==> config.mk <==
export PLATFORM = asap7
export DESIGN_NAME = pe_conv_seq
export DESIGN_NICKNAME = d
export VERILOG_FILES = /design/src/rtl/pe_pkg.sv /design/src/rtl/pe_mac.sv /design/src/rtl/pe_conv_seq.sv
export SDC_FILE = /design/constraint.sdc
export NUM_CORES = 1
export LEC_CHECK = 0
export BUFFER_PORTS_ARGS = -buffer_cell BUFx2_ASAP7_75t_R
export CORE_AREA = 1 1 24.5 24.7
export CORNER = BC
export CTS_CLUSTER_DIAMETER = 8
export DETAILED_ROUTE_END_ITERATION = 16
export DIE_AREA = 0 0 25.5 25.7
export SLEW_MARGIN = 20
export SYNTH_ARGS = -nofsm -noshare
export SYNTH_HDL_FRONTEND = slang
export SYNTH_SLANG_ARGS = --single-unit
==> constraint.sdc <==
# times in ps, capacitances in fF
create_clock -name clk -period 780 [get_ports clk]
set_input_delay 156 -clock clk [delete_from_list [all_inputs] [get_ports clk]]
set_output_delay 156 -clock clk [all_outputs]
set_load 1 [all_outputs]
==> src/rtl/pe_pkg.sv <==
// rtl/pe_pkg.sv - shared constants, FSM encoding and tap addressing for pe_conv_seq
package pe_pkg;

  localparam int DATA_W   = 8;
  localparam int PROD_W   = 2 * DATA_W;
  localparam int ACC_W    = 20;
  localparam int MAC_TAPS = 9;
  localparam int N_OUT    = 4;
  localparam int TAP_W    = 4;
  localparam int OUT_W    = 2;

  typedef enum logic [1:0] {
    IDLE  = 2'd0,
    MAC   = 2'd1,
    WRITE = 2'd2,
    FIN   = 2'd3
  } pe_state_t;

  // Element index (row*4 + col) of the 4x4 input feeding tap k,l of output out_idx.
  function automatic logic [3:0] a_index(input logic [OUT_W-1:0] out_idx,
                                         input logic [TAP_W-1:0] tap);
    logic [1:0] k;
    logic [1:0] l;
    k = 2'(tap / 4'd3);
    l = 2'(tap % 4'd3);
    a_index = {2'(k + {1'b0, out_idx[1]}), 2'(l + {1'b0, out_idx[0]})};
  endfunction

endpackage

==> src/rtl/pe_mac.sv <==
// rtl/pe_mac.sv - 8x8 multiply with 20-bit accumulator and output byte formatting
// Optional feature: PE_SAT_EN saturates the output byte instead of wrapping.
module pe_mac
  import pe_pkg::*;
(
  input  logic              clk,
  input  logic              rst_n,
  input  logic              clr,
  input  logic              en,
  input  logic [DATA_W-1:0] a,
  input  logic [DATA_W-1:0] b,
  output logic [DATA_W-1:0] result
);

  logic [PROD_W-1:0] prod;
  logic [ACC_W-1:0]  acc;
  logic [ACC_W-1:0]  acc_next;

  assign prod     = PROD_W'(a) * PROD_W'(b);
  assign acc_next = acc + ACC_W'(prod);

  // result reflects the sum including the current tap, so it is ready on the final tap edge
`ifdef PE_SAT_EN
  assign result = (|acc_next[ACC_W-1:DATA_W]) ? {DATA_W{1'b1}} : acc_next[DATA_W-1:0];
`else
  assign result = acc_next[DATA_W-1:0];
`endif

  always_ff @(posedge clk or negedge rst_n) begin
    if (!rst_n) begin
      acc <= '0;
    end else if (clr) begin
      acc <= '0;
    end else if (en) begin
      acc <= acc_next;
    end
  end

endmodule

==> src/rtl/pe_conv_seq.sv <==
// rtl/pe_conv_seq.sv - sequential 4x4 by 3x3 valid convolution, one tap per cycle
// Optional feature: PE_SAT_EN (handled in pe_mac) saturates PE_result at 8'hFF.
module pe_conv_seq
  import pe_pkg::*;
(
  input  logic         clk,
  input  logic         rst_pe_n,
  input  logic         start,
  input  logic [127:0] a_flat,
  input  logic [71:0]  b_flat,
  output logic [7:0]   PE_result,
  output logic         C11_PE,
  output logic         C12_PE,
  output logic         C21_PE,
  output logic         C22_PE,
  output logic         busy,
  output logic         done
);

  pe_state_t         state, state_next;
  logic [127:0]      a_q;
  logic [71:0]       b_q;
  logic [TAP_W-1:0]  tap;
  logic [OUT_W-1:0]  out_idx;
  logic              accept, mac_clr, mac_en;
  logic              last_tap, last_out, wr;
  logic [DATA_W-1:0] a_sel, b_sel, mac_result;

  assign last_tap = (tap == TAP_W'(MAC_TAPS - 1));
  assign last_out = (out_idx == OUT_W'(N_OUT - 1));
  assign wr       = (state == MAC) && last_tap;
  assign a_sel    = a_q[{a_index(out_idx, tap), 3'b000} +: DATA_W];
  assign b_sel    = b_q[{tap, 3'b000} +: DATA_W];

  pe_mac u_mac (
    .clk    (clk),
    .rst_n  (rst_pe_n),
    .clr    (mac_clr),
    .en     (mac_en),
    .a      (a_sel),
    .b      (b_sel),
    .result (mac_result)
  );

  always_ff @(posedge clk or negedge rst_pe_n) begin
    if (!rst_pe_n) begin
      state <= IDLE;
    end else begin
      state <= state_next;
    end
  end

  always_comb begin
    state_next = state;
    accept     = 1'b0;
    mac_clr    = 1'b0;
    mac_en     = 1'b0;
    case (state)
      IDLE: begin
        if (start) begin
          state_next = MAC;
          accept     = 1'b1;
          mac_clr    = 1'b1;
        end
      end
      MAC: begin
        mac_en = 1'b1;
        if (last_tap) state_next = WRITE;
      end
      WRITE: begin
        mac_clr    = 1'b1;
        state_next = last_out ? FIN : MAC;
      end
      FIN: state_next = IDLE;
      default: state_next = IDLE;
    endcase
  end

  // Strobes and PE_result are set on the edge entering WRITE, so they cover exactly that cycle.
  always_ff @(posedge clk or negedge rst_pe_n) begin
    if (!rst_pe_n) begin
      PE_result <= '0;
      C11_PE    <= 1'b0;
      C12_PE    <= 1'b0;
      C21_PE    <= 1'b0;
      C22_PE    <= 1'b0;
      busy      <= 1'b0;
      done      <= 1'b0;
      a_q       <= '0;
      b_q       <= '0;
      tap       <= '0;
      out_idx   <= '0;
    end else begin
      busy   <= (state_next != IDLE);
      done   <= (state == WRITE) && last_out;
      C11_PE <= wr && (out_idx == 2'd0);
      C12_PE <= wr && (out_idx == 2'd1);
      C21_PE <= wr && (out_idx == 2'd2);
      C22_PE <= wr && (out_idx == 2'd3);
      if (wr) PE_result <= mac_result;
      tap <= ((state == MAC) && !last_tap) ? tap + TAP_W'(1) : '0;
      if (accept) begin
        a_q     <= a_flat;
        b_q     <= b_flat;
        out_idx <= '0;
      end else if (state == WRITE) begin
        out_idx <= out_idx + OUT_W'(1);
      end
    end
  end

endmodule
==> impl_results.rst, run 1 <==
.. list-table::
   :header-rows: 1

   * - Metric
     - Value
   * - Run status
     - completed
   * - Count of cells along the worst hold path
     - 1
   * - Via count of the first global-routing pass
     - 12400
   * - Via total after detailed routing
     - 13500
   * - First drt pass iteration count
     - 3
   * - Flip-flop cell with the highest count after synthesis
     - DFFASRHQNx1_ASAP7_75t_R
   * - Die Width
     - 25.5 microns
   * - Number of violations of the max-capacitance limit
     - 0
   * - Cell at the slowest stage of the critical path
     - DFFASRHQNx1_ASAP7_75t_R
   * - Crit path time final
     - 746 ps
   * - Fraction of registers with async set or reset after synthesis
     - 100%
   * - Average via count per standard cell
     - 7.05
   * - Max H-tree Level
     - 1
   * - Final estimated routing congestion in global placement
     - 0.569
   * - Share of the yosys chip area belonging to registers
     - 45.8%
   * - Final sum of negative setup slack
     - 0 ps
   * - # setup viols final
     - 0
   * - Resize count post-CTS
     - 0
   * - Per-cell routed wire length
     - 2.44 microns
   * - Flip-flop and latch count after synthesis
     - 230
   * - Number of placed I/O pins
     - 217
   * - Clock net sink count
     - 230
   * - Fin crit share
     - 95.7%
   * - Antenna Cells
     - 0
   * - Final hold violation count
     - 0
   * - Stages on worst setup path
     - 26
   * - Post-synthesis area per instance
     - 0.143 sq um
   * - Total routed wirelength
     - 4690 microns
   * - Drt initial violations
     - 475
   * - Die H
     - 25.7 microns
   * - Synth Instances
     - 1335
   * - Area added between synthesis and finish
     - 19.2%
   * - Global-route wire length before repair
     - 7030 microns
   * - Count of distinct cell types in the synthesized netlist
     - 48
   * - Depth of the worst register-to-register path
     - 26
   * - Area inside the core boundary
     - 551 sq um
   * - Post-layout net count
     - 1951
   * - Maximum clock path buffer count
     - 3
   * - Clock Pin Slew Worst Setup and Hold Paths
     - 12 ps
   * - Number of buffers created by CTS
     - 21
   * - Starting density of the core
     - 34.6%
   * - Critical Path RT
     - 833 ps
   * - Overall global routing resource usage
     - 8.42%
   * - Pin count of the biggest net entering global routing
     - 117
   * - Max Clock Freq
     - 1.34 GHz
   * - Slew Viols, Final
     - 0
   * - Hpwl dp
     - 3450 microns
   * - Arr. time, crit path
     - 799 ps
   * - CTS tree
     - done
   * - Library cell used as clock root buffer
     - BUFx8_ASAP7_75t_R
   * - Number of placement rows
     - 87
   * - Proportion of layout cells with a drive suffix above 1
     - 31.7%
   * - Buffering stage count on the worst path with inverters included
     - 2
   * - Longest individual stage delay on the worst path
     - 71 ps
   * - Synthesis warning total
     - 1
   * - DRC viols
     - 0
   * - Family with the most delay on the worst path
     - simple AND/OR/NAND/NOR gates
   * - Mapped Area
     - 190 sq um
   * - Class of the tightest hold or removal check
     - flip-flop to flip-flop
   * - Insertion delay of the later-clocked pin in the worst-skew pair
     - 73 ps
   * - Maximum clock skew at final layout
     - 10.9 ps
   * - Endpoint class of the critical path
     - flip-flop
   * - Final antenna-violating net count
     - 0
   * - Commonest cells after routing, fill and taps aside
     - DFFASRHQNx1_ASAP7_75t_R (230), TIEHIx1_ASAP7_75t_R (230), AO21x1_ASAP7_75t_R (228)
   * - Actual slew at the worst max-slew pin
     - 212 ps
   * - Startpoint type of the worst setup path
     - flip-flop
   * - RSZ-0062 raised after global routing
     - no
   * - Crit path max fanout
     - 39
   * - Max transition margin
     - 33.7%
   * - Input/output buffers
     - 216
   * - Overall die area
     - 655 sq um
   * - Remaining global-route overflow
     - 0
   * - Worst setup path category
     - flip-flop to flip-flop
==> stage by stage <==
| step | hold WS, ps | area, sq um | worst slack, ps | std cells | util, % |
|---|---|---|---|---|---|
| 2_1_floorplan | 37.4 | 200 | 79.6 | 1564 | - |
| 3_3_place_gp | 39.5 | 215 | 23.2 | 1878 | 39.1 |
| 3_5_place_dp | 39.7 | 215 | 14.3 | 1878 | 39.1 |
| 4_1_cts | 40.1 | 226 | 9.49 | 1915 | 41.1 |
| 5_1_grt | 40.9 | 227 | 15.8 | 1921 | 41.2 |
| 6_report | 39.7 | 227 | 33.5 | 1921 | 41.2 |
==> cell usage after synthesis (all sizes together) (2+ instances only) <==
| library cell | number | area, sq um |
|---|---|---|
| AND3 | 28 | 2.48 |
| AOI21 | 15 | 1.75 |
| NOR2 | 146 | 12.8 |
| OAI22 | 7 | 1.02 |
| OAI21 | 14 | 1.63 |
| AND2 | 96 | 8.46 |
| XOR2 | 7 | 1.14 |
| OR4 | 4 | 0.408 |
| XNOR2 | 28 | 4.52 |
| OR3 | 19 | 1.66 |
| AOI22 | 5 | 0.729 |
| AOI221 | 3 | 0.612 |
| OR5 | 2 | 0.233 |
| AND4 | 5 | 0.525 |
| OA33 | 4 | 0.583 |
| OA21 | 39 | 3.98 |
| FA | 15 | 3.06 |
| OA211 | 71 | 8.28 |
| AO221 | 5 | 0.729 |
| INV | 107 | 4.74 |
| AO22 | 2 | 0.262 |
| NAND3 | 3 | 0.481 |
| BUF | 95 | 8.11 |
| NAND2 | 113 | 9.94 |
| AND5 | 14 | 1.63 |
| DFFASRHQN | 230 | 87.2 |
| MAJ | 9 | 1.18 |
| AO21 | 230 | 20.1 |
| OR2 | 10 | 0.962 |
| AO32 | 5 | 0.583 |
==> per-layer routing <==
metal	global-route usage (%)	vias to the layer above	wire [microns]
M1	-	5002	-
M2	20.6	7606	1860
M3	16.7	775	2280
M4	1.77	154	384
M5	2.04	0	165
M6	0	0	0
M7	0	-	0
==> cell families (layout without fill, tap and decap cells) <==
| logic type | Yosys count | after routing | share of synthesized area [%] |
|---|---|---|---|
| flops | 230 | 230 | 45.8 |
| simple gates | 441 | 441 | 20.9 |
| xor+xnor | 35 | 35 | 2.97 |
| compound gates | 402 | 402 | 21.4 |
| other cells | 1 | 230 | 0.0230 |
| buf+inv | 202 | 385 | 6.75 |
| fa+ha+maj | 24 | 24 | 2.23 |
==> layout make-up <==
| cell class | instances | area (sq um) |
|---|---|---|
| Clock buffer | 24 | 6.94 |
| Sequential cell | 230 | 87.2 |
| Inverter | 107 | 4.74 |
| Tap cell | 174 | 5.07 |
| Tie cell | 230 | 10.1 |
| Multi-Input combinational cell | 902 | 90.5 |
| Clock inverter | 13 | 3.62 |
| Fill cell | 2717 | 323 |
| Timing Repair Buffer | 241 | 19.0 |
==> worst paths after layout <==
kind                                 to  slack (ps)         start
max                        u_mac.acc[7]          34        tap[3]
min                        u_mac.acc[2]          40  u_mac.acc[2]
max reg2reg                u_mac.acc[7]          34        tap[3]
min reg2reg                u_mac.acc[2]          40  u_mac.acc[2]
max in group asynchronous       b_q[17]         566      rst_pe_n
min in group asynchronous       a_q[62]          98      rst_pe_n
==> state kept, by name, indices dropped and copies added (netlist names) <==
signal and flops:
a_q 128, b_q 72, PE_result 8, u_mac.acc 8, tap 4, out_idx 2
state 2, C11_PE 1, C12_PE 1, C21_PE 1, C22_PE 1, busy 1
done 1
==> worst reg2reg max path, stage by stage, from the launching register on <==
cell and delay (ps):
DFFASRHQNx1_ASAP7_75t_R 71, AND2x4_ASAP7_75t_R 34, AND4x2_ASAP7_75t_R 20, AO21x2_ASAP7_75t_R 20, OR4x2_ASAP7_75t_R 34, BUFx6f_ASAP7_75t_R 20, OA211x2_ASAP7_75t_R 59, OR3x1_ASAP7_75t_R 20
OA211x2_ASAP7_75t_R 26, AO21x1_ASAP7_75t_R 25, NAND2x1_ASAP7_75t_R 18, FAx1_ASAP7_75t_R 47, FAx1_ASAP7_75t_R 53, INVx1_ASAP7_75t_R 15, NAND2x1_ASAP7_75t_R 11, FAx1_ASAP7_75t_R 19
XNOR2x2_ASAP7_75t_R 29, XNOR2x2_ASAP7_75t_R 21, XNOR2x2_ASAP7_75t_R 27, OR3x1_ASAP7_75t_R 24, NAND3x1_ASAP7_75t_R 19, AO21x1_ASAP7_75t_R 20, AND3x2_ASAP7_75t_R 24, NOR3x1_ASAP7_75t_R 13
OR3x1_ASAP7_75t_R 27, NAND3x1_ASAP7_75t_R 16, AO32x1_ASAP7_75t_R 19
==> repair_timing <==
action                     in CTS  in global routing
hold buffers                    0                  0
setup buffers                   0                  4
setup endpoints to repair       0                  2
Power of run 1 is not shown: default switching activity piles up to over one toggle a cycle in this logic, so the estimate is an artifact.
==> run 2, diff against run 1 <==
--- a/config.mk
+++ b/config.mk
@@ -6,11 +6,13 @@
 export NUM_CORES = 1
 export LEC_CHECK = 0
 export BUFFER_PORTS_ARGS = -buffer_cell BUFx2_ASAP7_75t_R
-export CORE_AREA = 1 1 24.5 24.7
+export CORE_AREA = 1 1 19.3 19.5
 export CORNER = BC
 export CTS_CLUSTER_DIAMETER = 8
 export DETAILED_ROUTE_END_ITERATION = 16
-export DIE_AREA = 0 0 25.5 25.7
+export DIE_AREA = 0 0 20.3 20.5
+export GPL_TIMING_DRIVEN = 0
+export PLACE_DENSITY = 0.81
 export SLEW_MARGIN = 20
 export SYNTH_ARGS = -nofsm -noshare
 export SYNTH_HDL_FRONTEND = slang
==> constraint.sdc (replaced) <==
# times in ps, capacitances in fF
create_clock -name clk -period 730 [get_ports clk]
set_input_delay 146 -clock clk [delete_from_list [all_inputs] [get_ports clk]]
set_output_delay 146 -clock clk [all_outputs]
set_load 1 [all_outputs]
==> run 2 against run 1 <==
Compared with the run above: critical path depth rose by 4; flip-flop and latch count unchanged; core utilization rose by 27 points; hold slack improved by 0.50 ps; final area is 1.0% higher; register-to-register slack lost 15 ps; clock-buffer cell count up 23; maximum frequency is 4.9% higher; die area decreased by 36%; non-clock buffer count up 78; first-iteration DRC count down 21%; global-route usage increased by 5.1 points; critical endpoint unchanged.
==> impl_results.rst, run 2 (same netlist as run 1, synthesis figures left out) <==
.. list-table::
   :header-rows: 1

   * - Metric
     - Value
   * - Run status
     - completed
   * - Most prevalent standard cell on the critical path
     - XNOR2x2_ASAP7_75t_R
   * - Insertion delay of the later-clocked pin in the worst-skew pair
     - 75 ps
   * - Antenna Cells
     - 0
   * - Via count of the first global-routing pass
     - 13300
   * - Fin crit share
     - 97.5%
   * - Setup slack of the worst register-to-register path
     - 18 ps
   * - Final hold violation count
     - 0
   * - Max H-tree Level
     - 1
   * - Drt initial violations
     - 375
   * - Crit path time final
     - 712 ps
   * - Die H
     - 20.5 microns
   * - First drt pass iteration count
     - 4
   * - Number of placement rows
     - 68
   * - Startpoint type of the worst setup path
     - flip-flop
   * - Critical Path RT
     - 790 ps
   * - Area added between synthesis and finish
     - 20.5%
   * - Clock Pin Slew Worst Setup and Hold Paths
     - 13 ps
   * - Largest register FFs
     - 128
   * - Post-layout net count
     - 2034
   * - Global-route wire length before repair
     - 7030 microns
   * - # setup viols final
     - 0
   * - Library cell used as clock root buffer
     - BUFx4_ASAP7_75t_R
   * - Total routed wirelength
     - 4700 microns
   * - Startpoint of the worst register-to-register path
     - tap[2]
   * - Proportion of layout cells with a drive suffix above 1
     - 35.0%
   * - Arr. time, crit path
     - 771 ps
   * - R2r endpoint
     - u_mac.acc[7]
   * - Overall die area
     - 416 sq um
   * - Commonest cells after routing, fill and taps aside
     - BUFx2_ASAP7_75t_R (294), DFFASRHQNx1_ASAP7_75t_R (230), TIEHIx1_ASAP7_75t_R (230)
   * - Origin of the worst setup path
     - tap[2]
   * - Starting density of the core
     - 56.8%
   * - Final antenna-violating net count
     - 0
   * - Slew Viols, Final
     - 0
   * - Register name with the most flops
     - a_q
   * - Registers with the most flip-flops
     - a_q: 128 flops, b_q: 72 flops
   * - Hpwl dp
     - 3620 microns
   * - Maximum clock path buffer count
     - 3
   * - Class of the tightest hold or removal check
     - flip-flop to flip-flop
   * - Number of placed I/O pins
     - 217
   * - Max Clock Freq
     - 1.41 GHz
   * - Endpoint class of the critical path
     - flip-flop
   * - Die Width
     - 20.3 microns
   * - Clock net sink count
     - 230
   * - Area inside the core boundary
     - 335 sq um
   * - Hold Crit Endpoint
     - u_mac.acc[2]
   * - Input/output buffers
     - 216
   * - Depth of the worst register-to-register path
     - 30
   * - RSZ-0062 raised after global routing
     - no
   * - Longest individual stage delay on the worst path
     - 43 ps
   * - Average via count per standard cell
     - 7.35
   * - CTS tree
     - done
   * - Worst Min Path Start
     - u_mac.acc[2]
   * - Worst setup path category
     - flip-flop to flip-flop
   * - Max transition margin
     - 33.8%
   * - Overall global routing resource usage
     - 13.5%
   * - Per-cell routed wire length
     - 2.38 microns
   * - Leading cell type in the layout, fill and taps excluded
     - BUFx2_ASAP7_75t_R
   * - Crit path max fanout
     - 10
   * - Final estimated routing congestion in global placement
     - 0.619
   * - Actual slew at the worst max-slew pin
     - 212 ps
   * - Pin count of the biggest net entering global routing
     - 87
   * - Cell at the slowest stage of the critical path
     - DFFASRHQNx1_ASAP7_75t_R
   * - Final sum of negative setup slack
     - 0 ps
   * - Number of buffers created by CTS
     - 26
   * - Count of cells along the worst hold path
     - 1
   * - Via total after detailed routing
     - 14500
   * - Maximum clock skew at final layout
     - 5.86 ps
   * - Number of violations of the max-capacitance limit
     - 0
   * - DRC viols
     - 0
   * - Remaining global-route overflow
     - 0
[run 2: timing repair]
action | in CTS | in global routing
setup buffers | 1 | 8
setup endpoints to repair | 2 | 2
gates cloned | 0 | 1
hold buffers | 0 | 0
resized for setup | 9 | 6
pin swaps | 5 | 10
[run 2: through the flow]
step,utilization [%],std cells,setup slack (ps),hold slack [ps],instance area (sq um)
2_1_floorplan,-,1564,29.6,37.4,200
3_3_place_gp,65.7,1916,-14.0,38.8,220
3_5_place_dp,65.9,1918,-20.8,38.6,221
4_1_cts,68.2,1963,2.13,39.4,229
5_1_grt,68.4,1971,0.326,40.6,229
6_report,68.4,1971,18.4,40.2,229
[run 2: final cells by class]
type,count,area [sq um]
Clock buffer,47,7.73
Fill cell,1760,106
Tie cell,230,10.1
Timing Repair Buffer,228,17.4
Multi-Input combinational cell,902,90.4
Sequential cell,230,87.2
Tap cell,136,3.97
Inverter,107,4.75
Buffer,91,7.90
[run 2: how the worst max path moves through the flow]
stage / endpoint / slack, ps
floorplan: u_mac.acc[7] / 30
global placement: u_mac.acc[7] / -14
detailed placement: u_mac.acc[7] / -21
CTS: u_mac.acc[7] / 2
global route: u_mac.acc[7] / 0.3
finish: u_mac.acc[7] / 18
[run 2: worst max-delay path: cells and delay by family (launching register included)]
kind                     cells  cell delay (ps)
AND/OR/NAND/NOR              9              185
XOR/XNOR                     5              126
flip-flops                   1               43
adder cells (fa/ha/maj)      3               85
AO/OA/AOI/OAI                8              159
buffers and inverters        5               87
[run 2: layer usage]
metal / routed length (microns) / vias to the layer above / track usage (%)
M1: - / 5171 / -
M2: 1530 / 7769 / 32.0
M3: 2260 / 1360 / 27.2
M4: 717 / 181 / 3.70
M5: 192 / 0 / 3.13
M6: 0 / 0 / 0
M7: 0 / - / 0
Power of run 2 is left out for the same reason.
==> run 3, diff against run 2 <==
--- a/config.mk
+++ b/config.mk
@@ -6,13 +6,13 @@
 export NUM_CORES = 1
 export LEC_CHECK = 0
 export BUFFER_PORTS_ARGS = -buffer_cell BUFx2_ASAP7_75t_R
-export CORE_AREA = 1 1 19.3 19.5
+export CORE_AREA = 1 1 23 23.2
 export CORNER = BC
 export CTS_CLUSTER_DIAMETER = 8
 export DETAILED_ROUTE_END_ITERATION = 16
-export DIE_AREA = 0 0 20.3 20.5
+export DIE_AREA = 0 0 24 24.2
 export GPL_TIMING_DRIVEN = 0
-export PLACE_DENSITY = 0.81
+export PLACE_DENSITY = 0.57
 export SLEW_MARGIN = 20
 export SYNTH_ARGS = -nofsm -noshare
 export SYNTH_HDL_FRONTEND = slang
==> run 3 against run 2 <==
Compared with the run above: hold slack got worse by 0.62 ps; critical path depth is 1 lower; maximum frequency rose by 0.45%; via count shrank 1.3%; global-route usage down 2.7 points; non-clock buffer count fell by 4; worst setup slack better by 3.2 ps; final area grew 1.8%; core utilization is 20 points lower; final cell count up 0.76%; die area increased by 40%; flip-flop and latch count stayed put.
==> impl_results.rst, run 3 (same netlist as run 1, synthesis figures left out) <==
.. list-table::
   :header-rows: 1

   * - Metric
     - Value
   * - Maximum clock path buffer count
     - 3
   * - Final hold violation count
     - 0
   * - Run status
     - completed
   * - Final antenna-violating net count
     - 0
   * - Insertion delay of the later-clocked pin in the worst-skew pair
     - 72 ps
   * - Most prevalent standard cell on the critical path
     - XNOR2x2_ASAP7_75t_R
   * - Commonest cells after routing, fill and taps aside
     - BUFx2_ASAP7_75t_R (287), DFFASRHQNx1_ASAP7_75t_R (230), TIEHIx1_ASAP7_75t_R (230)
   * - Area added between synthesis and finish
     - 22.6%
   * - Arr. time, crit path
     - 773 ps
   * - Max layer used
     - M5
   * - Die H
     - 24.2 microns
   * - Total routed wirelength
     - 5230 microns
   * - Maximum clock skew at final layout
     - 8.22 ps
   * - Clock Pin Slew Worst Setup and Hold Paths
     - 12 ps
   * - Depth of the worst register-to-register path
     - 29
   * - DRC viols
     - 0
   * - Number of standard cells in the final layout excluding fillers
     - 1986
   * - # setup viols final
     - 0
   * - Global-route wire length before repair
     - 7730 microns
   * - Hold Crit Endpoint
     - u_mac.acc[2]
   * - RSZ-0062 raised after global routing
     - no
   * - Number of placed I/O pins
     - 217
   * - Area inside the core boundary
     - 479 sq um
   * - Actual slew at the worst max-slew pin
     - 200 ps
   * - Setup slack of the worst register-to-register path
     - 22 ps
   * - Max transition margin
     - 37.4%
   * - Endpoint class of the critical path
     - flip-flop
   * - Hpwl dp
     - 4030 microns
   * - Final WS setup
     - 21.6 ps
   * - Leading cell type in the layout, fill and taps excluded
     - BUFx2_ASAP7_75t_R
   * - Proportion of layout cells with a drive suffix above 1
     - 34.6%
   * - Post-layout net count
     - 2026
   * - Routed length on M3
     - 2410 microns
   * - Final estimated routing congestion in global placement
     - 0.583
   * - Via count of the first global-routing pass
     - 13100
   * - R2r endpoint
     - u_mac.acc[7]
   * - Class of the tightest hold or removal check
     - flip-flop to flip-flop
   * - Overall die area
     - 581 sq um
   * - Register name with the most flops
     - a_q
   * - First drt pass iteration count
     - 4
   * - Pre-CTS setup slack
     - -19.9 ps
   * - Pin count of the biggest net entering global routing
     - 80
   * - Remaining global-route overflow
     - 0
   * - Overall global routing resource usage
     - 10.7%
   * - Crit path max fanout
     - 10
   * - Clock net sink count
     - 230
   * - Max Clock Freq
     - 1.41 GHz
   * - Startpoint of the worst register-to-register path
     - tap[0]
   * - Cell count after placement
     - 1944
   * - Count of cells along the worst hold path
     - 1
   * - Antenna Cells
     - 0
   * - Total length of routed M4 wires
     - 476 microns
   * - Number of buffers created by CTS
     - 22
   * - Input/output buffers
     - 216
   * - Total routed wire length on the M2 layer
     - 2150 microns
   * - FF+latch area
     - 87.2 sq um
   * - Area of the multi-input gates
     - 90.4 sq um
   * - Drt initial violations
     - 432
   * - Die Width
     - 24 microns
   * - Fin crit share
     - 97.0%
   * - Number of placement rows
     - 81
   * - Hold bufs inserted after CTS
     - 0
   * - Crit path time final
     - 708 ps
   * - Startpoint type of the worst setup path
     - flip-flop
   * - Worst Min Path Start
     - u_mac.acc[2]
   * - Longest individual stage delay on the worst path
     - 42 ps
   * - Cell at the slowest stage of the critical path
     - FAx1_ASAP7_75t_R
   * - Per-cell routed wire length
     - 2.63 microns
   * - Slew Viols, Final
     - 0
   * - Worst setup path category
     - flip-flop to flip-flop
   * - Critical Path RT
     - 794 ps
   * - Average via count per standard cell
     - 7.20
   * - Fill count
     - 2668
   * - CTS tree
     - done
   * - Number of violations of the max-capacitance limit
     - 0
   * - Via total after detailed routing
     - 14300
   * - Library cell used as clock root buffer
     - BUFx8_ASAP7_75t_R
   * - Max H-tree Level
     - 1
   * - Starting density of the core
     - 39.7%
   * - Registers with the most flip-flops
     - a_q: 128 flops, b_q: 72 flops
   * - Largest register FFs
     - 128
## run 3: cell count changes in the layout (fill, tap and decap cells not counted), sizes merged
cell     before  now
BUF         366  340
CKINVDC       0   10
INV         107  112
## run 3: routing by layer
layer | vias up | GRT usage, %
M6 | 0 | 0
M5 | 0 | 2.52
M1 | 5153 | -
M4 | 161 | 2.28
M3 | 919 | 20.9
M2 | 8061 | 27.1
M7 | - | 0
## run 3: how the worst max path moves through the flow
stage | from | to | slack [ps] | cells after the start
after floorplan | tap[2] | u_mac.acc[7] | 30 | 30
after global placement | tap[2] | u_mac.acc[7] | -21 | 30
after detailed placement | tap[2] | u_mac.acc[7] | -20 | 30
after CTS | tap[0] | u_mac.acc[7] | 3 | 28
after global routing | tap[1] | u_mac.acc[7] | 0.2 | 32
final | tap[0] | u_mac.acc[7] | 22 | 29
## run 3: worst max-delay path: cells and delay by family, from the launching register on
kind	cells	cell delay (ps)
XOR/XNOR	4	109
adder cells (fa/ha/maj)	3	88
flip-flops	1	42
buffers and inverters	5	85
AND/OR/NAND/NOR	11	228
AO/OA/AOI/OAI	6	139
## run 3: per-stage QoR
stage | hold WS (ps) | setup TNS (ps) | cell area, sq um | util [%]
finish | 39.6 | 0 | 234 | 48.7
global route | 40.1 | 0 | 234 | 48.7
CTS | 39.5 | 0 | 233 | 48.6
detailed placement | 38.6 | -37.4 | 222 | 46.2
global placement | 38.9 | -40.0 | 221 | 46.1
floorplan | 37.4 | 0 | 200 | -
## run 3: area by class of cell
cell class / instances / share of cell area, %
Inverter: 107 / 2.04
Sequential cell: 230 / 37.3
Clock inverter: 15 / 1.79
Tap cell: 162 / 2.02
Multi-Input combinational cell: 902 / 38.7
Timing Repair Buffer: 223 / 7.24
Buffer: 92 / 3.40
Tie cell: 230 / 4.31
Clock buffer: 25 / 3.15
## run 3: timing repair
action / CTS / global route
setup buffers: 3 / 2
pin swaps: 3 / 7
setup endpoints to repair: 2 / 2
gates resized for setup: 7 / 6
Power of run 3 is left out for the same reason.
